$ cat config.mk
export PLATFORM = asap7
export DESIGN_NAME = boton_eventos
export DESIGN_NICKNAME = d
export VERILOG_FILES = /design/src/rtl/boton_eventos.sv
export SDC_FILE = /design/constraint.sdc
export NUM_CORES = 1
export LEC_CHECK = 0
export BUFFER_PORTS_ARGS = -buffer_cell BUFx2_ASAP7_75t_R
export CELL_PAD_IN_SITES_DETAIL_PLACEMENT = 0
export CELL_PAD_IN_SITES_GLOBAL_PLACEMENT = 2
export CORE_MARGIN = 1
export CORE_UTILIZATION = 36
export CORNER = WC
export DETAILED_ROUTE_END_ITERATION = 12
export PLACE_DENSITY_LB_ADDON = 0.12
export SYNTH_ARGS = -nofsm -noshare
export SYNTH_HDL_FRONTEND = slang
export SYNTH_SLANG_ARGS = --single-unit
$ cat constraint.sdc
# times in ps, capacitances in fF
create_clock -name clk -period 660 [get_ports clk]
set_clock_uncertainty 15 [all_clocks]
set_input_delay 66 -clock clk [delete_from_list [all_inputs] [get_ports clk]]
set_output_delay 66 -clock clk [all_outputs]
set_load 10 [all_outputs]
$ cat src/rtl/boton_eventos.sv
// Press-event classifier: turns the debounced button level into single-cycle
// press, release, short, long and auto-repeat pulses.
module boton_eventos #(
   parameter int unsigned LONG_TIME   = 2000,
   parameter int unsigned REPEAT_TIME = 250,
   parameter bit          REPEAT_EN   = 1'b1
) (
   input  logic clk,
   input  logic rst_n,
   input  logic btn_in,
   output logic pulse_press,
   output logic pulse_release,
   output logic pulse_short,
   output logic pulse_long,
   output logic pulse_repeat,
   output logic held
);

   localparam int unsigned HOLD_W = $clog2(LONG_TIME + 1);
   localparam int unsigned REP_W  = $clog2(REPEAT_TIME + 1);

   typedef enum logic [1:0] {
      S_IDLE  = 2'd0,
      S_SHORT = 2'd1,
      S_LONG  = 2'd2
   } state_t;

   state_t            state;
   state_t            state_nxt;
   logic              btn_d;
   logic [HOLD_W-1:0] hold_cnt;
   logic [HOLD_W-1:0] hold_nxt;
   logic [HOLD_W-1:0] hold_inc;
   logic [REP_W-1:0]  rep_cnt;
   logic [REP_W-1:0]  rep_nxt;
   logic [REP_W-1:0]  rep_inc;
   logic              rise;
   logic              long_hit;
   logic              rep_hit;
   logic              press_nxt;
   logic              release_nxt;
   logic              short_nxt;
   logic              long_nxt;
   logic              repeat_nxt;
   logic              held_nxt;

   assign rise     = btn_in & ~btn_d;
   assign hold_inc = hold_cnt + HOLD_W'(1);
   assign rep_inc  = rep_cnt + REP_W'(1);
   assign long_hit = (hold_inc == HOLD_W'(LONG_TIME));
   assign rep_hit  = (rep_inc == REP_W'(REPEAT_TIME));

   // State register
   always_ff @(posedge clk or negedge rst_n) begin
      if (!rst_n) begin
         state <= S_IDLE;
      end else begin
         state <= state_nxt;
      end
   end

   // Next-state logic
   always_comb begin
      state_nxt = state;
      unique case (state)
         S_IDLE: begin
            if (rise) state_nxt = S_SHORT;
         end
         S_SHORT: begin
            if (!btn_in)       state_nxt = S_IDLE;
            else if (long_hit) state_nxt = S_LONG;
         end
         S_LONG: begin
            if (!btn_in) state_nxt = S_IDLE;
         end
         default: state_nxt = S_IDLE;
      endcase
   end

   // Event decode and counter updates; hold_cnt freezes once LONG is reached
   always_comb begin
      hold_nxt    = hold_cnt;
      rep_nxt     = rep_cnt;
      press_nxt   = 1'b0;
      release_nxt = 1'b0;
      short_nxt   = 1'b0;
      long_nxt    = 1'b0;
      repeat_nxt  = 1'b0;
      unique case (state)
         S_IDLE: begin
            if (rise) begin
               press_nxt = 1'b1;
               hold_nxt  = HOLD_W'(1);
            end
         end
         S_SHORT: begin
            if (btn_in) begin
               hold_nxt = hold_inc;
               if (long_hit) begin
                  long_nxt = 1'b1;
                  rep_nxt  = '0;
               end
            end else begin
               release_nxt = 1'b1;
               short_nxt   = 1'b1;
            end
         end
         S_LONG: begin
            if (btn_in) begin
               if (rep_hit) begin
                  rep_nxt    = '0;
                  repeat_nxt = REPEAT_EN;
               end else begin
                  rep_nxt = rep_inc;
               end
            end else begin
               release_nxt = 1'b1;
            end
         end
         default: ;
      endcase
      held_nxt = (state_nxt != S_IDLE);
   end

   // Registered datapath and outputs
   always_ff @(posedge clk or negedge rst_n) begin
      if (!rst_n) begin
         btn_d         <= 1'b0;
         hold_cnt      <= '0;
         rep_cnt       <= '0;
         pulse_press   <= 1'b0;
         pulse_release <= 1'b0;
         pulse_short   <= 1'b0;
         pulse_long    <= 1'b0;
         pulse_repeat  <= 1'b0;
         held          <= 1'b0;
      end else begin
         btn_d         <= btn_in;
         hold_cnt      <= hold_nxt;
         rep_cnt       <= rep_nxt;
         pulse_press   <= press_nxt;
         pulse_release <= release_nxt;
         pulse_short   <= short_nxt;
         pulse_long    <= long_nxt;
         pulse_repeat  <= repeat_nxt;
         held          <= held_nxt;
      end
   end

endmodule
; Word level (Yosys, flattened, before mapping)
; Cells that the tools add are included.
[totals]
in_bits = 3
latchBits = 0
elab_cells = 53
n_memories = 0
register_bits = 28
romBits = 0
out_inout_bits = 6
ram_bits = 0
[op_classes]
n_addsub = 2
muxes = 24
n_div = 0
n_mul = 0
order_cmp = 0
n_eq_ne = 8
bitwise_logic = 2
n_reduce_logical = 7
shifts = 0
[op_table]
columns = operator, n
row1 = 8-bit two-way mux, 4
row2 = 11-bit two-way mux, 2
row3 = 11-bit one-hot mux with 2 select lines, 1
row4 = 8-bit one-hot mux with 2 select lines, 1
row5 = "11-bit by 1-bit adder with 11-bit output, second input constant", 1
row6 = "11-bit == test, second input constant", 1
row7 = 1-bit two-way mux, 11
row8 = "8-bit by 1-bit adder with 8-bit output, second input constant", 1
row9 = "8-bit == test, second input constant", 1
row10 = 2-bit two-way mux, 4
row11 = "2-bit != test, second input constant", 4
row12 = 2-bit one-hot mux with 3 select lines, 1
row13 = 2-bit nonzero test, 3
row14 = 4-bit AND reduction, 1
row15 = 3-bit AND reduction, 1
row16 = "2-bit by 1-bit == test with 1-bit output, second input constant", 1
row17 = "2-bit == test, second input constant", 1
row18 = 2-bit zero test, 1
row19 = 2-bit OR reduction, 1
row20 = 1-bit AND, 1
row21 = 1-bit NOT, 1

; Longest topological paths before layout
; Gate-level depths: netlist of the first run.
[logic_depth]
depth_word = 6
depth_mapped = 8
mapped_depth_nobuf = 6

; Worst setup path before layout of the first run
; No wires, ideal clock.
[synth_timing]
kind = register to register
startpoint = reg hold_cnt[0]
endpoint = reg rep_cnt[5]
path_buffers = 2
setup_slack_ps = 177.9
required_time_ps = 611.1
synth_period_minus_slack_ps = 482.1
path_stages_with_launch = 9
setup_time_ps = 33.9
arrival_ps = 433.2
path_cell_list = DFFASRHQNx1 -> OR4x1 -> OR3x1 -> BUFx6f -> OA21x2 -> BUFx12f -> INVx11 -> AND5x1 -> AO21x2
[synth_between]
elab_chain_len = 4
[synth_rtl]
columns = item, line
row1 = start: declaration, 31  ; logic [HOLD_W-1:0] hold_cnt;
row2 = start signal: assignment, 139  ; hold_cnt <= hold_nxt;
row3 = 11-bit by 1-bit adder with 11-bit output, 48  ; assign hold_inc = hold_cnt + HOLD_W'(1);
row4 = 11-bit == test, 50  ; assign long_hit = (hold_inc == HOLD_W'(LONG_TIME));
row5 = 2-bit != test (no line), n/a
row6 = 4-bit AND reduction (no line), n/a
row7 = end signal: assignment, 140  ; rep_cnt <= rep_nxt;
row8 = end: declaration, 34  ; logic [REP_W-1:0] rep_cnt;
; Every way passes these cells.
; A chain may end at the register's enable or synchronous reset.

; Worst setup path in the final report of the first run
[layout_timing]
startpoint = reg hold_cnt[0]
endpoint = reg rep_cnt[3]
; The elaborated chain is that of the path after synthesis.

==> qor.csv, run 1 <==
stage;metric;value;unit
critical_path;Worst Reg2Reg Path Length in Cells;6;
global_routing;global-route wire length before repair;617;um
clock_tree;Clock Root Buffer;BUFx2;
critical_path;worst path required time;702;ps
pwr;maximum VDD drop;0.000722;V
synthesis;syn avg cell area;0.146;um^2
critical_path;CP delay by family, top;simple AND/OR/NAND/NOR gates;
critical_path;CP Launch Type;flip-flop;
routing;DR pass1 iterations;3;
global_routing;number of global-route vias before repair;1328;
clock_tree;total CTS buffers;3;
critical_path;CP Class;flip-flop to flip-flop;
layout;Finished Layout Cells;242;
synthesis;#FFs+latches synth;28;
routing;DRT M2 WL;155;um
synthesis;Compound-Gate Fraction of Synth Area;0.163;
floorplan;CORE AREA;58.8;um^2
placed_design;Area after DPL;24.7;um^2
layout;FILL cells;331;
critical_path;WP buf/inv;1;
placed_design;Port Buffers;8;
global_routing;GRT Util Overall;0.0503;
floorplan;number of core rows;28;
clock_tree;Max clock buf depth;2;
floorplan;die area;96.2;um^2
sta;Max Fclk;1920;MHz
job;number of max-cap violations;0;
pwr;Static Leak;255;nW
routing;initial detailed-routing violation count;13;
worst_hold_path;worst min path class;input pin to asynchronous set/reset pin;
placed_design;GPL Wtd Cong;0.524;
synthesis;adder-cell share of the synthesized area;0;
synthesis;mapped cell area;22.0;um^2
sta;worst hold slack;15.2;ps
synthesis;sequential area share after synthesis;0.483;
layout;antenna diode count;0;
clock_tree;# H-tree levels;1;
sta;Final period util;0.791;
routing;Routed Antenna Nets;0;
floorplan;number of I/O pins;9;
critical_path;critical path depth in cells;6;
clock_tree;Post-CTS Resized;0;
sta;endpoints failing setup;0;
routing;DRC violations left;0;
layout;Area Growth Syn to Fin;15.1;%
synthesis;simple-gate area share of the yosys netlist;0.240;
layout;layout cell share with drive strength beyond 1;0.323;
sta;Worst-Margin Slew;189;ps
routing;DR vias;1421;
routing;M4 wire length;17;um
status;status;complete, no violations;
clock_tree;clock sinks;28;
layout;post-route cell area;25.3;um^2
routing;Via density;5.87;
placed_design;placed insts;235;
pwr;overall power;0.0684;mW
critical_path;crit path cell chain;OR4x1, OR3x1, OA21x2, INVx11, AND5x1, AO21x2;
placed_design;HPWL Detailed;272;um
floorplan;Vert. Die Dim;9.81;um
sta;Setup WS post-layout;138;ps
synthesis;Cell variety after synth;31;
floorplan;Die Wd;9.81;um
pwr;Pwr Density;2710;nW/um^2
layout;post-route core utilization;0.430;
routing;routed wl M3;188;um
clock_tree;Clock transition at path regs;75;ps
layout;nets@finish;190;
synthesis;largest family of logic cells by synthesized area;simple AND/OR/NAND/NOR gates;
placed_design;dpl ws;149;ps
critical_path;Setup crit end kind;flip-flop;
clock_tree;Clock Latency Late Sink;79;ps
synthesis;xor/xnor share of the synthesized area;0.0292;
synthesis;Post-Syn Instances;150;
sta;final setup TNS;0;ps
clock_tree;CTS tree;done;
sta;endpoints failing hold;0;
routing;routed len/inst;1.52;um
critical_path;Crit-path slowest cell;DFFASRHQNx1;
critical_path;crit path DAT;564;ps
critical_path;Max Fanout on Critical Path;9;
synthesis;Synth Warn #;1;
sta;unrepaired setup endpoints after global routing;false;
global_routing;grt ovf;0;
sta;post-route minimum period;522;ps
sta;fin. max-slew vios;0;
global_routing;largest net degree at the start of global routing;29;
routing;final WL;368;um
floorplan;Starting Density;0.374;
sta;relative slew slack;0.410;
critical_path;Largest stage delay, worst path;133;ps
[per-layer routing]
metal	part of all wire	track usage
M2	0.42	0.111
M3	0.51	0.104
M4	0.046	0.0126
M5	0.016	0.0153
M6	0	0
M7	0	0
[repair_timing]
| item | CTS | global route |
|---|---|---|
| hold buffers | 3 | 0 |
| setup buffers | 0 | 0 |
| endpoints found under the hold margin | 30 | 0 |
[kinds of logic (layout without fill, tap and decap cells)]
logic type             Yosys count  count (layout)
other                            1              28
buffers and inverters           28              37
flip-flops                      28              28
AND/OR/NAND/NOR                 55              55
AO/OA/AOI/OAI                   34              34
XOR/XNOR                         4               4
[Yosys cell counts, drive strengths merged]
cell,count,area (um^2)
DFFASRHQN,28,10.6
INV,22,1.11
AO21,11,1.04
OA21,10,1.02
OR2,10,0.933
OR3,9,0.787
NAND2,8,0.700
OAI21,7,0.816
AND2,6,0.583
BUF,6,0.700
AND4,5,0.554
NOR2,5,0.437
OR4,5,0.539
AND3,3,0.262
OA211,3,0.350
AND5,2,0.233
AOI21,2,0.233
OR5,2,0.248
XNOR2,2,0.321
XOR2,2,0.321
AO32,1,0.117
TIEHI,1,0.0437
[state kept, by name, summed over array words and instances (netlist names)]
signal,count
held,1
pulse_press,1
pulse_repeat,1
pulse_short,1
hold_cnt,11
rep_cnt,8
state,2
pulse_long,1
btn_d,1
pulse_release,1
[layout make-up]
class                   instances  area [um^2]  share of cell area
tie cells                      28         1.22              0.0485
multi-input cells              93         9.49               0.376
repair buffers                 11        0.802              0.0317
inverters                      22         1.11              0.0439
well taps                      56         1.63              0.0646
clock buffers                   4        0.394              0.0156
flip-flops and latches         28         10.6               0.420
[worst paths after layout]
path | slack (ps) | to | start
worst max-delay path | 138 | rep_cnt[3] | hold_cnt[0]
worst min register to register | 80 | pulse_press | btn_d
worst min-delay path | 15 | hold_cnt[2] | rst_n
worst max register to register | 138 | rep_cnt[3] | hold_cnt[0]
max in group asynchronous | 569 | hold_cnt[4] | rst_n
min in group clk | 18 | pulse_repeat | btn_in
[where the power goes]
part | leakage [nW] | internal, mW | switching (mW)
clock network | 6.13 | 0.00771 | 0.0122
logic | 193 | 0.00588 | 0.00721
registers | 55.9 | 0.0303 | 0.00485
total | 255 | 0.0439 | 0.0242
[cell usage in the layout (no fill, tap or decap)]
cell | Yosys | final
DFFASRHQNx1 | 28 | 28
TIEHIx1 | 1 | 28
INVx1 | 21 | 21
BUFx2 | 4 | 14
OA21x2 | 10 | 10
OR3x1 | 9 | 9
NAND2x1 | 8 | 8
OR2x2 | 8 | 8
OAI21x1 | 7 | 7
AO21x1 | 6 | 6
NOR2x1 | 5 | 5
AND2x2 | 5 | 5
AO21x2 | 5 | 5
AND3x1 | 3 | 3
OR4x1 | 3 | 3
AND4x2 | 3 | 3
OA211x2 | 3 | 3
AND4x1 | 2 | 2
OR2x4 | 2 | 2
OR4x2 | 2 | 2
XNOR2x2 | 2 | 2
AND5x1 | 2 | 2
XOR2x2 | 2 | 2
AOI21x1 | 2 | 2
OR5x2 | 1 | 1
AND2x4 | 1 | 1
INVx11 | 1 | 1
OR5x1 | 1 | 1
AO32x1 | 1 | 1
BUFx8 | 0 | 1
No activity file was read; power rests on OpenSTA's default activity.
==> inputs of run 2 (changes only) <==
clock period = 460 ps   (was 660 ps; I/O delays follow)
==> run 2 against run 1 <==
Effect of this change:
- core utilization up 3.6 points
- global-route usage rose by 0.47 points
- fmax rose by 15%
- cell count up 10%
- critical path depth did not move
- non-clock buffer count grew 25
- first-iteration DRC count rose to 3.2 times the previous value
- die area stayed put
- count of clock-buffer cells in the layout shrank 1
- setup slack got worse by 130 ps
- sequential share of layout area is 3.3 points lower
- combinational power rose by 110%
==> qor.csv, run 2 (synthesis results as in run 1) <==
stage;metric;value;unit
sta;worst hold slack;12.0;ps
sta;Final period util;0.983;
layout;post-route core utilization;0.466;
clock_tree;Clock Latency Late Sink;80;ps
clock_tree;CTS tree;done;
routing;DRT M2 WL;181;um
layout;biggest regs;hold_cnt x11, rep_cnt x8, state x2;
pwr;maximum VDD drop;0.00106;V
sta;relative slew slack;0.654;
placed_design;HPWL Detailed;300;um
global_routing;number of global-route vias before repair;1503;
sta;endpoints failing hold;0;
layout;antenna diode count;0;
worst_hold_path;worst min path class;input pin to asynchronous set/reset pin;
critical_path;CP Launch Type;flip-flop;
routing;DRC violations left;0;
status;status;complete, no violations;
critical_path;worst path required time;497;ps
job;number of max-cap violations;0;
sta;Worst-Margin Slew;111;ps
placed_design;GPL Wtd Cong;0.536;
floorplan;number of I/O pins;9;
sta;Max Fclk;2210;MHz
pwr;Static Leak;290;nW
clock_tree;Clock Root Buffer;BUFx2;
pwr;Pwr Density;3570;nW/um^2
clock_tree;total CTS buffers;3;
placed_design;Port Buffers;8;
critical_path;R2R setup slack;8;ps
routing;M4 wire length;23;um
critical_path;CP Class;flip-flop to flip-flop;
global_routing;grt ovf;0;
critical_path;Critical Path Source;hold_cnt[7];
layout;commonest cells after routing, fill and taps aside;BUFx2 (38), DFFASRHQNx1 (28), TIEHIx1 (28);
critical_path;Max Fanout on Critical Path;4;
critical_path;worst r2r src;hold_cnt[7];
global_routing;GRT Util Overall;0.0550;
layout;Area Growth Syn to Fin;24.8;%
global_routing;global-route wire length before repair;684;um
layout;layout cell share with drive strength beyond 1;0.412;
floorplan;number of core rows;28;
clock_tree;Clock transition at path regs;80;ps
global_routing;largest net degree at the start of global routing;17;
routing;routed wl M3;190;um
critical_path;Setup crit end kind;flip-flop;
sta;fin. max-slew vios;0;
floorplan;die area;96.2;um^2
routing;final WL;399;um
clock_tree;clock sinks;28;
routing;initial detailed-routing violation count;42;
layout;nets@finish;215;
floorplan;CORE AREA;58.8;um^2
routing;Via density;5.63;
sta;unrepaired setup endpoints after global routing;false;
floorplan;Starting Density;0.374;
layout;most common cell after layout, fill and taps aside;BUFx2;
layout;max reg flops;11;
critical_path;crit path DAT;489;ps
sta;post-route minimum period;452;ps
layout;most flop-heavy register;hold_cnt;
floorplan;Vert. Die Dim;9.81;um
routing;top sig layer;M5;
floorplan;Die Wd;9.81;um
clock_tree;Max clock buf depth;2;
routing;Routed Antenna Nets;0;
routing;DR pass1 iterations;2;
routing;routed len/inst;1.49;um
routing;DR vias;1502;
pwr;overall power;0.0977;mW
sta;endpoints failing setup;0;
clock_tree;# H-tree levels;1;
## run 2: cell types whose count changed in the layout (fill, tap and decap cells not counted)
cell / before / now
AND5x1: 2 / 0
BUFx2: 14 / 38
BUFx8: 1 / 0
INVx3: 0 / 1
OR2x4: 2 / 1
AND5x2: 0 / 2
OR2x6: 0 / 1
BUFx3: 0 / 1
## run 2: layout make-up
| class | count | area [um^2] |
|---|---|---|
| fillers | 296 | 31.4 |
| flip-flops and latches | 28 | 10.6 |
| multi-input cells | 93 | 9.90 |
| repair buffers | 36 | 2.64 |
| well taps | 56 | 1.63 |
| tie cells | 28 | 1.22 |
| inverters | 22 | 1.11 |
| clock buffers | 3 | 0.219 |
| clock inverters | 1 | 0.0729 |
## run 2: per-layer routing
| layer | track usage | up-vias |
|---|---|---|
| M1 | - | 597 |
| M2 | 0.131 | 849 |
| M3 | 0.112 | 50 |
| M4 | 0.0117 | 6 |
| M5 | 0.0118 | 0 |
| M6 | 0 | 0 |
| M7 | 0 | - |
## run 2: path summary, 6_finish.rpt
| path | depth (start not counted) | to |
|---|---|---|
| min reg2reg | 1 | rep_cnt[4] |
| max reg2reg | 6 | rep_cnt[7] |
| min | 4 | pulse_release |
| max | 6 | rep_cnt[7] |
| max in group asynchronous | 5 | hold_cnt[10] |
| min in group clk | 4 | btn_d |
## run 2: through the flow
step | instances | cell area [um^2] | setup slack [ps] | setup TNS [ps]
after detailed placement | 253 | 26.4 | 7.47 | 0
after CTS | 266 | 27.3 | 3.09 | 0
after global placement | 253 | 26.4 | 16.8 | 0
after global routing | 267 | 27.4 | 2.62 | 0
after floorplan | 177 | 23.5 | -12.0 | -51.9
final | 267 | 27.4 | 7.94 | 0
## run 2: worst max-delay path, cell delays in order (launching register included)
cell and delay, ps:
DFFASRHQNx1 115, OR2x6 49, OR5x2 87, OA21x2 62, BUFx3 44, OAI21x1 19, OA21x2 34
## run 2: timing repair
| action | 4_1_cts | 5_1_grt |
|---|---|---|
| setup buffers | 3 | 0 |
| hold buffers | 6 | 1 |
| pin swaps | 2 | 0 |
| setup endpoints to repair | 5 | 1 |
| gates resized for setup | 0 | 1 |
| endpoints found under the hold margin | 33 | 2 |
## run 2: power breakdown
group	switching, mW	internal [mW]	total, mW
Combinational	0.0153	0.0118	0.0274
Sequential	0.00335	0.0435	0.0469
Clock	0.0173	0.00614	0.0234
Total	0.0360	0.0615	0.0977
==> inputs of run 3 (changes only) <==
CORE_UTILIZATION = 38   (was 36)
==> run 3 against run 2 <==
Effect of this change:
- global-route usage increased by 0.073 points
- critical endpoint is now rep_cnt[2]
- routed wire length down 0.50%
- core utilization is 3.6 points higher
- clock power increased by 19%
- combinational power up 2%
- sequential share of layout area shrank 0.39 points
- cell count is 0.37% higher
- fmax increased by 0.41%
- first-iteration DRC count decreased by 69%
- total power grew 5.0%
- largest cell class unchanged
- critical path depth is the same
- hold slack worse by 4.5 ps
==> qor.csv, run 3 (synthesis results as in run 1) <==
stage;metric;value;unit
clock_tree;Max clock buf depth;2;
layout;Area Growth Syn to Fin;26.1;%
layout;commonest cells after routing, fill and taps aside;BUFx2 (40), DFFASRHQNx1 (28), TIEHIx1 (28);
critical_path;Setup crit end kind;flip-flop;
clock_tree;Clock Latency Late Sink;77;ps
sta;Max Fclk;2220;MHz
pwr;Pwr Density;3710;nW/um^2
pwr;overall power;0.103;mW
clock_tree;CTS tree;done;
routing;initial detailed-routing violation count;13;
sta;Worst-Margin Slew;116;ps
global_routing;number of global-route vias before repair;1417;
sta;relative slew slack;0.637;
floorplan;die area;92.2;um^2
layout;nets@finish;218;
clock_tree;clock sinks;28;
clock_tree;# H-tree levels;1;
global_routing;grt ovf;0;
clock_tree;Clock Root Buffer;BUFx2;
routing;DR vias;1563;
floorplan;Starting Density;0.398;
layout;FILL cells;288;
critical_path;crit path DAT;489;ps
routing;routed wl M3;194;um
routing;DR pass1 iterations;4;
routing;DRC violations left;0;
sta;post-route minimum period;450;ps
clock_tree;total CTS buffers;3;
global_routing;global-route wire length before repair;641;um
layout;most common cell after layout, fill and taps aside;BUFx2;
sta;endpoints failing hold;0;
critical_path;Max Fanout on Critical Path;7;
clock_tree;Clock transition at path regs;73;ps
floorplan;number of I/O pins;9;
routing;DRT M2 WL;168;um
pwr;Static Leak;297;nW
floorplan;number of core rows;27;
critical_path;worst path required time;498;ps
status;status;complete, no violations;
placed_design;Port Buffers;8;
routing;routed len/inst;1.48;um
worst_hold_path;worst min path class;input pin to flip-flop;
routing;Via density;5.83;
sta;worst hold slack;7.58;ps
floorplan;Vert. Die Dim;9.60;um
layout;layout cell share with drive strength beyond 1;0.421;
routing;Routed Antenna Nets;0;
job;number of max-cap violations;0;
floorplan;CORE AREA;55.1;um^2
layout;antenna diode count;0;
routing;M4 wire length;28;um
global_routing;GRT Util Overall;0.0558;
layout;max reg flops;11;
critical_path;CP Class;flip-flop to flip-flop;
placed_design;HPWL Detailed;287;um
layout;biggest regs;hold_cnt x11, rep_cnt x8, state x2;
critical_path;CP Launch Type;flip-flop;
layout;area of the multi-input gates;9.90;um^2
floorplan;Die Wd;9.60;um
layout;register area;10.6;um^2
global_routing;largest net degree at the start of global routing;17;
routing;top sig layer;M5;
sta;unrepaired setup endpoints after global routing;false;
layout;post-route cell area;27.7;um^2
pwr;maximum VDD drop;0.000865;V
layout;most flop-heavy register;hold_cnt;
placed_design;GPL Wtd Cong;0.570;
sta;endpoints failing setup;0;
sta;Final period util;0.979;
routing;final WL;397;um
placed_design;Area after DPL;26.3;um^2
sta;fin. max-slew vios;0;
run 3: report_power, final:
part | total, mW | leakage (nW) | internal, mW | switching, mW
sequential | 0.0468 | 55.9 | 0.0435 | 0.00326
combinational | 0.0280 | 235 | 0.0122 | 0.0155
clock | 0.0278 | 6.13 | 0.0110 | 0.0167
run 3: repair_timing:
item                                   4_1_cts  5_1_grt
gates resized for setup                      0        1
setup buffers                                3        4
endpoints found under the hold margin       33        0
hold buffers                                 6        0
setup endpoints to repair                    6        6
pin swaps                                    1        2
run 3: layer usage:
layer | vias to the layer above | track usage
M1 | 603 | -
M2 | 888 | 0.136
M7 | - | 0
M6 | 0 | 0
M3 | 67 | 0.109
M5 | 0 | 0.0143
M4 | 5 | 0.0123
run 3: worst paths after layout:
kind,start,endpoint,slack [ps],cells past startpoint
max,hold_cnt[7],rep_cnt[2],10,6
min,btn_in,btn_d,8,3
max reg2reg,hold_cnt[7],rep_cnt[2],10,6
max in group asynchronous,rst_n,rep_cnt[5],287,5
min reg2reg,btn_d,pulse_press,77,1
min in group asynchronous,rst_n,hold_cnt[9],20,4
run 3: cell type report:
class	count	share of cell area
multi-input combinational	93	0.358
clock buffer	4	0.0142
sequential	28	0.383
timing repair buffer	39	0.104
tap	54	0.0569
tie	28	0.0442
inverter	22	0.0400
run 3: worst max-delay path: stages (launching register included):
cell and delay, ps:
DFFASRHQNx1 113, OR2x6 49, OR5x2 87, OA21x2 65, INVx11 20, AND4x2 50, AO21x2 26
run 3: stage by stage:
step / setup TNS, ps / worst slack (ps) / std cells / utilization
3_5_place_dp: 0 / 0.131 / 251 / 0.478
5_1_grt: 0 / 2.42 / 268 / 0.502
4_1_cts: 0 / 4.17 / 264 / 0.497
3_3_place_gp: 0 / 7.22 / 251 / 0.478
2_1_floorplan: -51.9 / -12.0 / 177 / -
6_report: 0 / 9.79 / 268 / 0.502
